## src/rtl/nonrestoring_divider_pkg.sv

```systemverilog
// Shared definitions for the non-restoring divider: FSM state encoding and default width.
package nonrestoring_divider_pkg;

  localparam int DEFAULT_WIDTH = 8;

  typedef enum logic [1:0] {
    S_IDLE = 2'd0,
    S_RUN  = 2'd1,
    S_FIX  = 2'd2,
    S_DONE = 2'd3
  } state_t;

endpackage

```

## src/rtl/nonrestoring_divider_addsub.sv

```systemverilog
// Combinational adder/subtractor: o_sum = i_a + i_b when i_sub=0, i_a - i_b when i_sub=1.
module nonrestoring_divider_addsub #(
  parameter int N = 9
) (
  input  logic [N-1:0] i_a,
  input  logic [N-1:0] i_b,
  input  logic         i_sub,
  output logic [N-1:0] o_sum
);

  assign o_sum = i_a + (i_b ^ {N{i_sub}}) + {{(N-1){1'b0}}, i_sub};

endmodule

```

## src/rtl/nonrestoring_divider.sv

```systemverilog
// Sequential unsigned radix-2 non-restoring divider with start/busy/done handshake.
// Handshake: start is sampled only in IDLE or DONE; busy covers RUN/FIX; done is a one-cycle result-valid pulse.
module nonrestoring_divider
  import nonrestoring_divider_pkg::*;
#(
  parameter int WIDTH = DEFAULT_WIDTH
) (
  input  logic             clk,
  input  logic             rst,
  input  logic             start,
  input  logic [WIDTH-1:0] dividend,
  input  logic [WIDTH-1:0] divisor,
  output logic             busy,
  output logic             done,
  output logic [WIDTH-1:0] quotient,
  output logic [WIDTH-1:0] remainder,
  output logic             div_by_zero,
  output state_t           o_dbg_state
);

  localparam int CW = (WIDTH > 2) ? $clog2(WIDTH) : 1;

  state_t           r_state;
  state_t           w_next;
  logic [WIDTH:0]   r_rem;
  logic [WIDTH-1:0] r_q;
  logic [WIDTH-1:0] r_d;
  logic [CW-1:0]    r_cnt;
  logic [WIDTH-1:0] r_quot;
  logic [WIDTH-1:0] r_remout;
  logic             r_dbz;

  logic             w_accept;
  logic             w_zero;
  logic             w_last;
  logic [WIDTH:0]   w_a;
  logic [WIDTH:0]   w_sum;
  logic [WIDTH:0]   w_fix;
  logic             w_sub;

  assign w_accept = start && ((r_state == S_IDLE) || (r_state == S_DONE));
  assign w_zero   = (divisor == '0);
  assign w_last   = (r_cnt == CW'(WIDTH - 1));

  // One shared adder: RUN feeds the shifted remainder, FIX feeds R unchanged and always adds.
  always_comb begin
    w_a   = r_rem;
    w_sub = 1'b0;
    if (r_state == S_RUN) begin
      w_a   = {r_rem[WIDTH-1:0], r_q[WIDTH-1]};
      w_sub = ~r_rem[WIDTH];
    end
  end

  nonrestoring_divider_addsub #(.N(WIDTH + 1)) u_addsub (
    .i_a   (w_a),
    .i_b   ({1'b0, r_d}),
    .i_sub (w_sub),
    .o_sum (w_sum)
  );

  assign w_fix = r_rem[WIDTH] ? w_sum : r_rem;

  always_comb begin
    w_next = r_state;
    case (r_state)
      S_IDLE, S_DONE: begin
        if (w_accept) w_next = w_zero ? S_DONE : S_RUN;
        else          w_next = S_IDLE;
      end
      S_RUN:   if (w_last) w_next = S_FIX;
      S_FIX:   w_next = S_DONE;
      default: w_next = S_IDLE;
    endcase
  end

  always_ff @(posedge clk) begin
    if (rst) r_state <= S_IDLE;
    else     r_state <= w_next;
  end

  always_ff @(posedge clk) begin
    if (rst) begin
      r_rem    <= '0;
      r_q      <= '0;
      r_d      <= '0;
      r_cnt    <= '0;
      r_quot   <= '0;
      r_remout <= '0;
      r_dbz    <= 1'b0;
    end else begin
      case (r_state)
        S_IDLE, S_DONE: begin
          if (w_accept) begin
            if (w_zero) begin
              r_quot   <= '1;
              r_remout <= dividend;
              r_dbz    <= 1'b1;
            end else begin
              r_d   <= divisor;
              r_q   <= dividend;
              r_rem <= '0;
              r_cnt <= '0;
              r_dbz <= 1'b0;
            end
          end
        end
        S_RUN: begin
          r_rem <= w_sum;
          r_q   <= {r_q[WIDTH-2:0], ~w_sum[WIDTH]};
          r_cnt <= r_cnt + CW'(1);
        end
        S_FIX: begin
          r_rem    <= w_fix;
          r_quot   <= r_q;
          r_remout <= w_fix[WIDTH-1:0];
        end
        default: ;
      endcase
    end
  end

  assign busy        = (r_state == S_RUN) || (r_state == S_FIX);
  assign done        = (r_state == S_DONE);
  assign quotient    = r_quot;
  assign remainder   = r_remout;
  assign div_by_zero = r_dbz;
  assign o_dbg_state = r_state;

endmodule

```

## config.mk

```make
export PLATFORM = ihp-sg13g2
export DESIGN_NAME = nonrestoring_divider
export DESIGN_NICKNAME = d
export VERILOG_FILES = /design/src/rtl/nonrestoring_divider_pkg.sv /design/src/rtl/nonrestoring_divider_addsub.sv /design/src/rtl/nonrestoring_divider.sv
export SDC_FILE = /design/constraint.sdc
export NUM_CORES = 1
export LEC_CHECK = 0
export BUFFER_PORTS_ARGS = -buffer_cell sg13g2_buf_2
export CAP_MARGIN = 0
export CORE_ASPECT_RATIO = 1.4
export CORE_MARGIN = 22
export CORE_UTILIZATION = 60
export CTS_BUF_LIST = sg13g2_buf_4 sg13g2_buf_8
export DETAILED_ROUTE_END_ITERATION = 12
export GPL_TIMING_DRIVEN = 1
export HOLD_SLACK_MARGIN = 0.03
export PLACE_DENSITY_LB_ADDON = 0.2
export SLEW_MARGIN = 20
export SYNTH_ARGS = -nofsm -noshare
export SYNTH_HDL_FRONTEND = slang
export SYNTH_SLANG_ARGS = --single-unit
```

## constraint.sdc

```tcl
create_clock -name clk -period 4.1 [get_ports clk]
set_input_delay 0.41 -clock clk [delete_from_list [all_inputs] [get_ports clk]]
set_output_delay 0.41 -clock clk [all_outputs]
set_load 0.01 [all_outputs]
```

## Yosys cells after proc, flatten, opt, wreduce, memory -nomap -nowiden

Index checks and enable logic that the tools add are counted.

- Reduce and logical (&&, ||, !) cells: 13
- Multipliers: 0
- Div/mod/pow operators: 0
- Shift-type cells: 0
- Bitwise operators: 4
- Add/subtract/negate cells: 3
- Equal/unequal tests: 8
- Order comparisons: 0
- Mux-type cells: 23

Operators by type and width:

| cell | count |
|---|---|
| 8-bit 2-to-1 mux | 6 |
| 8-bit one-hot mux with 2 select lines | 3 |
| 9-bit 2-to-1 mux | 4 |
| 9-bit one-hot mux with 3 select lines | 1 |
| 9-bit by 1-bit adder with 9-bit output | 1 |
| 9-bit adder | 1 |
| 3-bit AND reduction | 3 |
| 8-bit by 9-bit XOR with 9-bit output | 1 |
| 8-bit logical NOT | 1 |
| 2-bit inequality test, second input constant | 4 |
| 2-bit 2-to-1 mux | 3 |
| 3-bit 2-to-1 mux | 2 |
| 2-bit one-hot mux with 3 select lines | 1 |
| 3-bit one-hot mux with 2 select lines | 1 |
| 2-bit == test, second input constant | 2 |
| 2-bit AND reduction | 2 |
| 2-bit nonzero test | 2 |
| 3-bit by 1-bit adder with 3-bit output, second input constant | 1 |
| 3-bit == test, second input constant | 1 |
| 1-bit inverter | 3 |
| 2-bit by 1-bit == test with 1-bit output, second input constant | 1 |
| 2-bit logical NOT | 1 |
| 1-bit logical OR | 2 |
| 1-bit 2-to-1 mux | 2 |
| 2 further kinds | 2 |

- Memory bits (writable): 0
- Latch bits: 0
- Bits in read-only memories: 0
- Flip-flop bits (word level): 47
- Memories kept: 0

## Depth between registers and ports, before layout

Gate-level depths: netlist of the first run.

- Depth in word-level cells: 7
- Mapped depth: 12
- Mapped depth without buffers: 9

## Modules after synthesis

A second synthesis of the first run with hierarchy kept.

- Cell total of the unflattened synthesis: 371
- Area total of the unflattened synthesis: 5813.0 µm²

Modules (own cells, without submodules):

| module | seq. area each (µm²) | area each (µm²) | instances | cells an instance |
|---|---|---|---|---|
| nonrestoring_divider | 2302.5 | 4711.7 | 1 | 274 |
| nonrestoring_divider_addsub | 0.0 | 1101.3 | 1 | 97 |

## Worst setup path before layout of the first run

No wires, ideal clock.

- Path type: flip-flop to flip-flop
- From: register r_state[1], in the netlist o_dbg_state[1]
- To: register r_remout[4], in the netlist remainder[4]
- Required time: 3.962 ns
- Arrival: 1.583 ns
- Stages on the path, launching flop included: 12
- Setup time: 0.138 ns
- Setup slack: 2.379 ns
- Path through: dfrbpq_1 buf_16 nor2b_2 buf_8 mux2_1 mux2_1 a21o_1 a221oi_1 nor2_1 nor3_1 mux2_1 a221oi_1

- Word-level cells in the longest chain between the ends: 7
- Elaborated cells between the ends (all ways): 18

Ends and longest elaborated chain:

| item | line | RTL |
|---|---|---|
| start, declared | nonrestoring_divider.sv:23 | `state_t r_state;` |
| start signal, assigned | nonrestoring_divider.sv:79 | `else r_state <= w_next;` |
| 2-bit by 1-bit == test with 1-bit output | nonrestoring_divider.sv:49 | `if (r_state == S_RUN) begin` |
| 1-bit 2-to-1 mux | nonrestoring_divider.sv:49 |  |
| 8-bit by 9-bit XOR with 9-bit output | nonrestoring_divider_addsub.sv:11 | `assign o_sum = i_a + (i_b ^ {N{i_sub}}) + {{(N-1){1'b0}}, i_sub};` |
| 9-bit adder | nonrestoring_divider_addsub.sv:11 |  |
| 9-bit by 1-bit adder with 9-bit output | nonrestoring_divider_addsub.sv:11 |  |
| 9-bit 2-to-1 mux | nonrestoring_divider.sv:62 | `assign w_fix = r_rem[WIDTH] ? w_sum : r_rem;` |
| 8-bit one-hot mux with 2 select lines | nonrestoring_divider.sv:92 | `case (r_state)` |
| end signal, assigned | nonrestoring_divider.sv:97 | `r_remout <= dividend;` |
| end signal, assigned | nonrestoring_divider.sv:116 | `r_remout <= w_fix[WIDTH-1:0];` |
| end, declared | nonrestoring_divider.sv:30 | `logic [WIDTH-1:0] r_remout;` |

Parallel ways exist; a longest one is shown, timed or not.
A chain may end at the register's enable or synchronous reset.

## Worst setup path in the final report of the first run

- From: register r_state[1], in the netlist o_dbg_state[1]
- To: register r_q[0]

- Word-level cells in the longest chain between the ends: 7
- Elaborated cells between the ends (all ways): 17

Ends and longest elaborated chain:

| item | line | RTL |
|---|---|---|
| 2-bit by 1-bit == test with 1-bit output | nonrestoring_divider.sv:49, nonrestoring_divider.sv:92 |  |
| 1-bit 2-to-1 mux | nonrestoring_divider.sv:49 |  |
| 8-bit by 9-bit XOR with 9-bit output | nonrestoring_divider_addsub.sv:11 |  |
| 9-bit adder | nonrestoring_divider_addsub.sv:11 |  |
| 9-bit by 1-bit adder with 9-bit output | nonrestoring_divider_addsub.sv:11 |  |
| 1-bit inverter | nonrestoring_divider.sv:110 | `r_q <= {r_q[WIDTH-2:0], ~w_sum[WIDTH]};` |
| 8-bit one-hot mux with 2 select lines | nonrestoring_divider.sv:92 |  |
| end signal, assigned | nonrestoring_divider.sv:101 | `r_q <= dividend;` |
| end signal, assigned | nonrestoring_divider.sv:110 |  |
| end, declared | nonrestoring_divider.sv:26 | `logic [WIDTH-1:0] r_q;` |

Parallel ways exist; a longest one is shown, timed or not.

==> impl_metrics.tcl, run 1 <==
set metrics [dict create \
    fin_tns_setup_ps 0 \
    core_area_um2 9960 \
    path_max_fanout 8 \
    cts_buffers 9 \
    cts_sinks 47 \
    worst_setup_path_start_kind "register" \
    p_comb_share_pct 20.9 \
    worst_setup_path_end_kind "register" \
    synth_warnings 1 \
    reg2reg_depth 12 \
    final_nets 536 \
    syn_area_um2 6120 \
    placedCellCount 506 \
    synth.avg_cell_area_um2 14.4 \
    grt_util_all_layers_pct 8.50 \
    yosys_most_used_dff "dfrbpq_1" \
    switching_power_w 0.000268 \
    slew_violations 0 \
    diodes 0 \
    antenna_left 0 \
    start_util_pct 61.4 \
    leakage_nw 224 \
    postCtsSetupRepairBufs 0 \
    synthTopCellsByArea "dfrbpq_1, a21oi_1, nand2_1" \
    drive_gt1_share_pct 11.4 \
    cts.clk_slew.worst_paths_ps 50 \
    yosysTopAreaCell "dfrbpq_1" \
    portBuffers 39 \
    ys_seq_area_share_pct 37.6 \
    drt_iter0_markers 197 \
    cts_resized 0 \
    io_pins 40 \
    hold_end "r_rem[6]$_SDFFE_PP0P_" \
    arrival_ps 2370 \
    synthTopCellsByCount "nand2_1, a21oi_1, dfrbpq_1" \
    grt_pass1_wl_mm 20.1 \
    placed_area_um2 6630 \
    grt_max_degree 9 \
    clock_latency_ps 230 \
    r2r_end "r_q[0]$_SDFFE_PP0P_" \
    antenna_found_initial 0 \
    holdCritStartpoint "rst" \
    hold_class "input port to register" \
    crit_required_ps 4220 \
    p_clk_share_pct 16.7 \
    synth.distinct_cells 38 \
    hold_viol_final 0 \
    min_path_cells 2 \
    skew_ps 7.50 \
    setup_viol 0 \
    crit_type "register to register" \
    routed_wl_mm 12.5 \
    ys_ff_latch 47 \
    wl_per_cell_um 24.1 \
    dr.pass1.iters 4 \
    area_growth_syn_to_layout_pct 10.6 \
    syn_inst 425 \
    status "complete, no violations" \
    cap_violations 0 \
    rows 31 \
    stdcell_count 516 \
    die_area_um2 21100 \
    drv_fanout 0 \
    worst_pin_slew_ps 348 \
    drcViolationCount 0 \
    place.gp.congestion 0.494 \
    power_density_nw_per_um2 163 \
    cts-root-buf "buf_4" \
    rsz0062_at_grt "no" \
    r2r_setup_slack_ps 1850 \
    r2r_start "o_dbg_state[1]$_SDFFE_PP0P_" \
    htree_levels 3 \
    holdBufCountCts 0 \
    pre_cts_ws_ps 1900 \
    hold_ws_ps 326 \
    relSlewSlack_pct 86.1 \
    period_share_pct 54.8 \
    die_w_um 129 \
    vias_per_cell 6.31 \
    fin_area_um2 6770 \
    cts_max_path_buffers 2 \
    first_global_vias 3210 \
    max_freq_mhz 445 \
    p_int_w 0.000835 \
    cts_tree "done" \
    sw_frac_of_total_pct 24.3 \
    fin_crit_ps 2250 \
    synth_most_common_cell "nand2_1" \
    setup_ws_ps 1850 \
    tapCellCount 0 \
    grt_overflow_total 0 \
    p_seq_share_pct 62.4 \
    peakVddDrop_uv 2300 \
    die_h_um 163 \
    synth.top_cell.area_share_pct 37.6 \
    num_vias 3254 \
    dp_hpwl_mm 10.1 \
]
how the worst max path moves through the flow:
stage                                            to                   startpoint  slack, ps  depth (start not counted)
after floorplan           remainder[4]$_SDFFE_PP0P_  o_dbg_state[1]$_SDFFE_PP0P_       2380                         11
after global placement          r_q[0]$_SDFFE_PP0P_  o_dbg_state[0]$_SDFFE_PP0P_       1920                         11
after detailed placement        r_q[0]$_SDFFE_PP0P_  o_dbg_state[1]$_SDFFE_PP0P_       1900                         12
after CTS                       r_q[0]$_SDFFE_PP0P_  o_dbg_state[1]$_SDFFE_PP0P_       1880                         12
after global routing      remainder[7]$_SDFFE_PP0P_  o_dbg_state[1]$_SDFFE_PP0P_       1710                         13
final                           r_q[0]$_SDFFE_PP0P_  o_dbg_state[1]$_SDFFE_PP0P_       1850                         12
state kept, by name (all words and copies together), names as in the netlist:
name	cells
div_by_zero	1
o_dbg_state	2
quotient	8
r_cnt	3
r_d	8
r_q	8
r_rem	9
remainder	8
cell families (layout without fill, tap and decap cells):
group / after synthesis / after routing / synth area share, %
xor+xnor: 21 / 21 / 4.98
compound gates: 108 / 108 / 18.4
buf+inv: 55 / 100 / 8.48
other cells: 1 / 47 / 0.119
mux: 15 / 15 / 4.45
simple gates: 178 / 178 / 26.0
flops: 47 / 47 / 37.6
metal layers:
layer / wire length [um] / vias to the layer above / global-route usage [%]
Metal2: 6980 / 1473 / 24.1
Metal5: 41 / - / 0
Metal3: 4620 / 120 / 11.0
Metal1: - / 1658 / -
Metal4: 824 / 3 / 0.424
placed cells by master, fill, tap and decap left out, types with 10 or more instances in the layout:
cell type / n
nor2_1: 37
a21o_1: 10
buf_2: 39
dfrbpq_1: 47
o21ai_1: 25
nor3_1: 25
nand2_1: 49
mux2_1: 15
buf_1: 37
a221oi_1: 14
inv_1: 14
tiehi: 47
nand3_1: 15
xnor2_1: 13
a21oi_1: 48
layout make-up:
| type | instances | area, um^2 |
|---|---|---|
| repair buffers | 76 | 622 |
| inverters | 14 | 78.0 |
| clock inverters | 1 | 5.44 |
| multi-input cells | 322 | 3290 |
| flip-flops and latches | 47 | 2300 |
| clock buffers | 9 | 131 |
| tie cells | 47 | 341 |
| fillers | 529 | 3190 |
critical path, cell delays in order (launching register included):
cell and delay, ps:
dfrbpq_1 220, buf_1 120, nor2b_2 140, buf_1 170
buf_1 190, mux2_1 210, xnor2_1 170, nor4_2 160
nand3b_1 220, nand2_2 150, a21o_1 100, and4_1 170
a21o_1 110
stage by stage:
stage               util [%]  power [W]
finish                  68.0    0.00110
global route            68.0    0.00115
CTS                     68.0    0.00110
detailed placement      66.6   0.000922
global placement        66.6   0.000916
floorplan                  -   0.000871
power by group through the flow:
| stage | Sequential, W | Clock (W) | Combinational, W |
|---|---|---|---|
| final | 0.000688 | 0.000185 | 0.000230 |
| after global routing | 0.000691 | 0.000203 | 0.000254 |
| after CTS | 0.000688 | 0.000188 | 0.000227 |
| after detailed placement | 0.000696 | 0 | 0.000225 |
| after global placement | 0.000695 | 0 | 0.000220 |
| after floorplan | 0.000681 | 0 | 0.000190 |
Power figures use the tool's default switching activity.
==> inputs of run 2 (changes only) <==
clock period = 2.1 ns   (was 4.1 ns; I/O delays follow)
==> run 2 against run 1 <==
Clock power increased by 95%; via count is essentially flat; critical path depth is 1 lower; hold slack lost 170 ps; sequential cell count is the same; global-route usage is 0.098 points higher; register-to-register slack got worse by 1700 ps; non-clock buffer count grew 7; die area is the same; setup slack got worse by 1700 ps; fmax grew 15%; highest routed layer unchanged.
==> impl_metrics.tcl, run 2 (synthesized netlist as in run 1, its figures left out) <==
set metrics [dict create \
    status "complete, no violations" \
    dp_hpwl_mm 9.77 \
    io_pins 40 \
    antenna_left 0 \
    crit_type "register to register" \
    p_int_w 0.00163 \
    die_w_um 129 \
    regMostFlops "r_rem" \
    crit_required_ps 2220 \
    cts_sinks 47 \
    num-fill-cells 533 \
    drcViolationCount 0 \
    hold_viol_final 0 \
    regArea_um2 2300 \
    period_share_pct 93.5 \
    drt_iter0_markers 256 \
    p_clk_share_pct 16.8 \
    hold_class "input port to register" \
    fin_area_um2 6830 \
    final_nets 543 \
    arrival_ps 2090 \
    cts_max_path_buffers 2 \
    slew_violations 0 \
    die_area_um2 21100 \
    switching_power_w 0.000518 \
    final_common_cell "nand2_1" \
    max_freq_mhz 509 \
    rsz0062_at_grt "no" \
    grt_overflow_total 0 \
    antenna_found_initial 0 \
    clock_latency_ps 240 \
    peakVddDrop_uv 2420 \
    die_h_um 163 \
    place.gp.congestion 0.491 \
    sw_frac_of_total_pct 24.1 \
    rows 31 \
    grt_util_all_layers_pct 8.59 \
    tapCellCount 0 \
    fin_crit_ps 1960 \
    leakage_nw 220 \
    power_density_nw_per_um2 315 \
    placed_area_um2 6660 \
    wl_per_cell_um 23.5 \
    portBuffers 39 \
    grt_pass1_wl_mm 20.1 \
    cap_violations 0 \
    p_comb_share_pct 20.8 \
    start_util_pct 61.4 \
    vias_per_cell 6.22 \
    fin_tns_setup_ps 0 \
    cts_tree "done" \
    final_util_pct 68.6 \
    path_max_fanout 8 \
    multi_input_area_um2 3290 \
    drive_gt1_share_pct 11.7 \
    num_vias 3253 \
    core_area_um2 9960 \
    drv_fanout 0 \
    cts-root-buf "buf_4" \
    stdcell_count 523 \
    cts.clk_slew.worst_paths_ps 50 \
    largest_reg_flops 9 \
    grt_max_degree 9 \
    dr.pass1.iters 6 \
    worst_setup_path_end_kind "register" \
    diodes 0 \
    first_global_vias 3228 \
    area_growth_syn_to_layout_pct 11.6 \
    final_cell_mix "nand2_1, a21oi_1, dfrbpq_1, tiehi, buf_1" \
    p_seq_share_pct 62.5 \
    htree_levels 3 \
    setup_viol 0 \
    holdBufCountCts 0 \
    cts_buffers 9 \
    worst_setup_path_start_kind "register" \
    routed_wl_mm 12.3 \
    skew_ps 8.39 \
    placedCellCount 510 \
    worst_pin_slew_ps 402 \
    relSlewSlack_pct 84.0 \
]
==> run 2: what timing repair did <==
| action | 4_1_cts | 5_1_grt |
|---|---|---|
| gates resized for setup | 0 | 1 |
| setup buffers | 0 | 3 |
| setup endpoints to repair | 0 | 3 |
==> run 2: layout make-up <==
type / instances / area share, %
Sequential cell: 47 / 33.7
Clock buffer: 9 / 1.91
Multi-Input combinational cell: 322 / 48.2
Tie cell: 47 / 5.00
Timing Repair Buffer: 83 / 9.99
Inverter: 14 / 1.14
Clock inverter: 1 / 0.0797
==> run 2: final timing paths <==
kind                          startpoint                    end  slack, ps  cells past startpoint
max          o_dbg_state[0]$_SDFFE_PP0P_    r_q[0]$_SDFFE_PP0P_        140                     11
min                           divisor[1]    r_d[1]$_SDFFE_PP0P_        150                      3
max reg2reg  o_dbg_state[0]$_SDFFE_PP0P_    r_q[0]$_SDFFE_PP0P_        140                     11
min reg2reg        r_cnt[2]$_SDFFE_PP0P_  r_cnt[2]$_SDFFE_PP0P_        320                      2
==> run 2: metal layers <==
layer   track usage, %  wire length, um
Metal2            24.4             6950
Metal3            11.4             4670
Metal4               0              647
Metal5               0                4
==> run 2: worst max-delay path, stage by stage, from the launching register on <==
cell and delay [ps]:
dfrbpq_1 260, nor2b_2 220, mux2_1 210, xnor2_1 150, a221oi_1 240, nand3b_1 130, buf_4 110, nand2_2 110
buf_1 110, o21ai_1 40, and4_1 180, a21o_1 110
==> run 2: per-stage QoR <==
stage / hold WS (ps) / power, W / setup slack (ps)
after floorplan: 290 / 0.00170 / 379
after global placement: 305 / 0.00179 / 248
after detailed placement: 312 / 0.00180 / 175
after CTS: 131 / 0.00216 / 166
after global routing: 125 / 0.00225 / 33.6
final: 152 / 0.00215 / 137
==> run 2: power groups by stage <==
stage | Sequential, W | Clock [W] | Combinational, W
final | 0.00134 | 0.000360 | 0.000447
after global routing | 0.00135 | 0.000410 | 0.000496
after CTS | 0.00134 | 0.000371 | 0.000441
after detailed placement | 0.00136 | 0 | 0.000438
after global placement | 0.00136 | 0 | 0.000430
after floorplan | 0.00133 | 0 | 0.000372
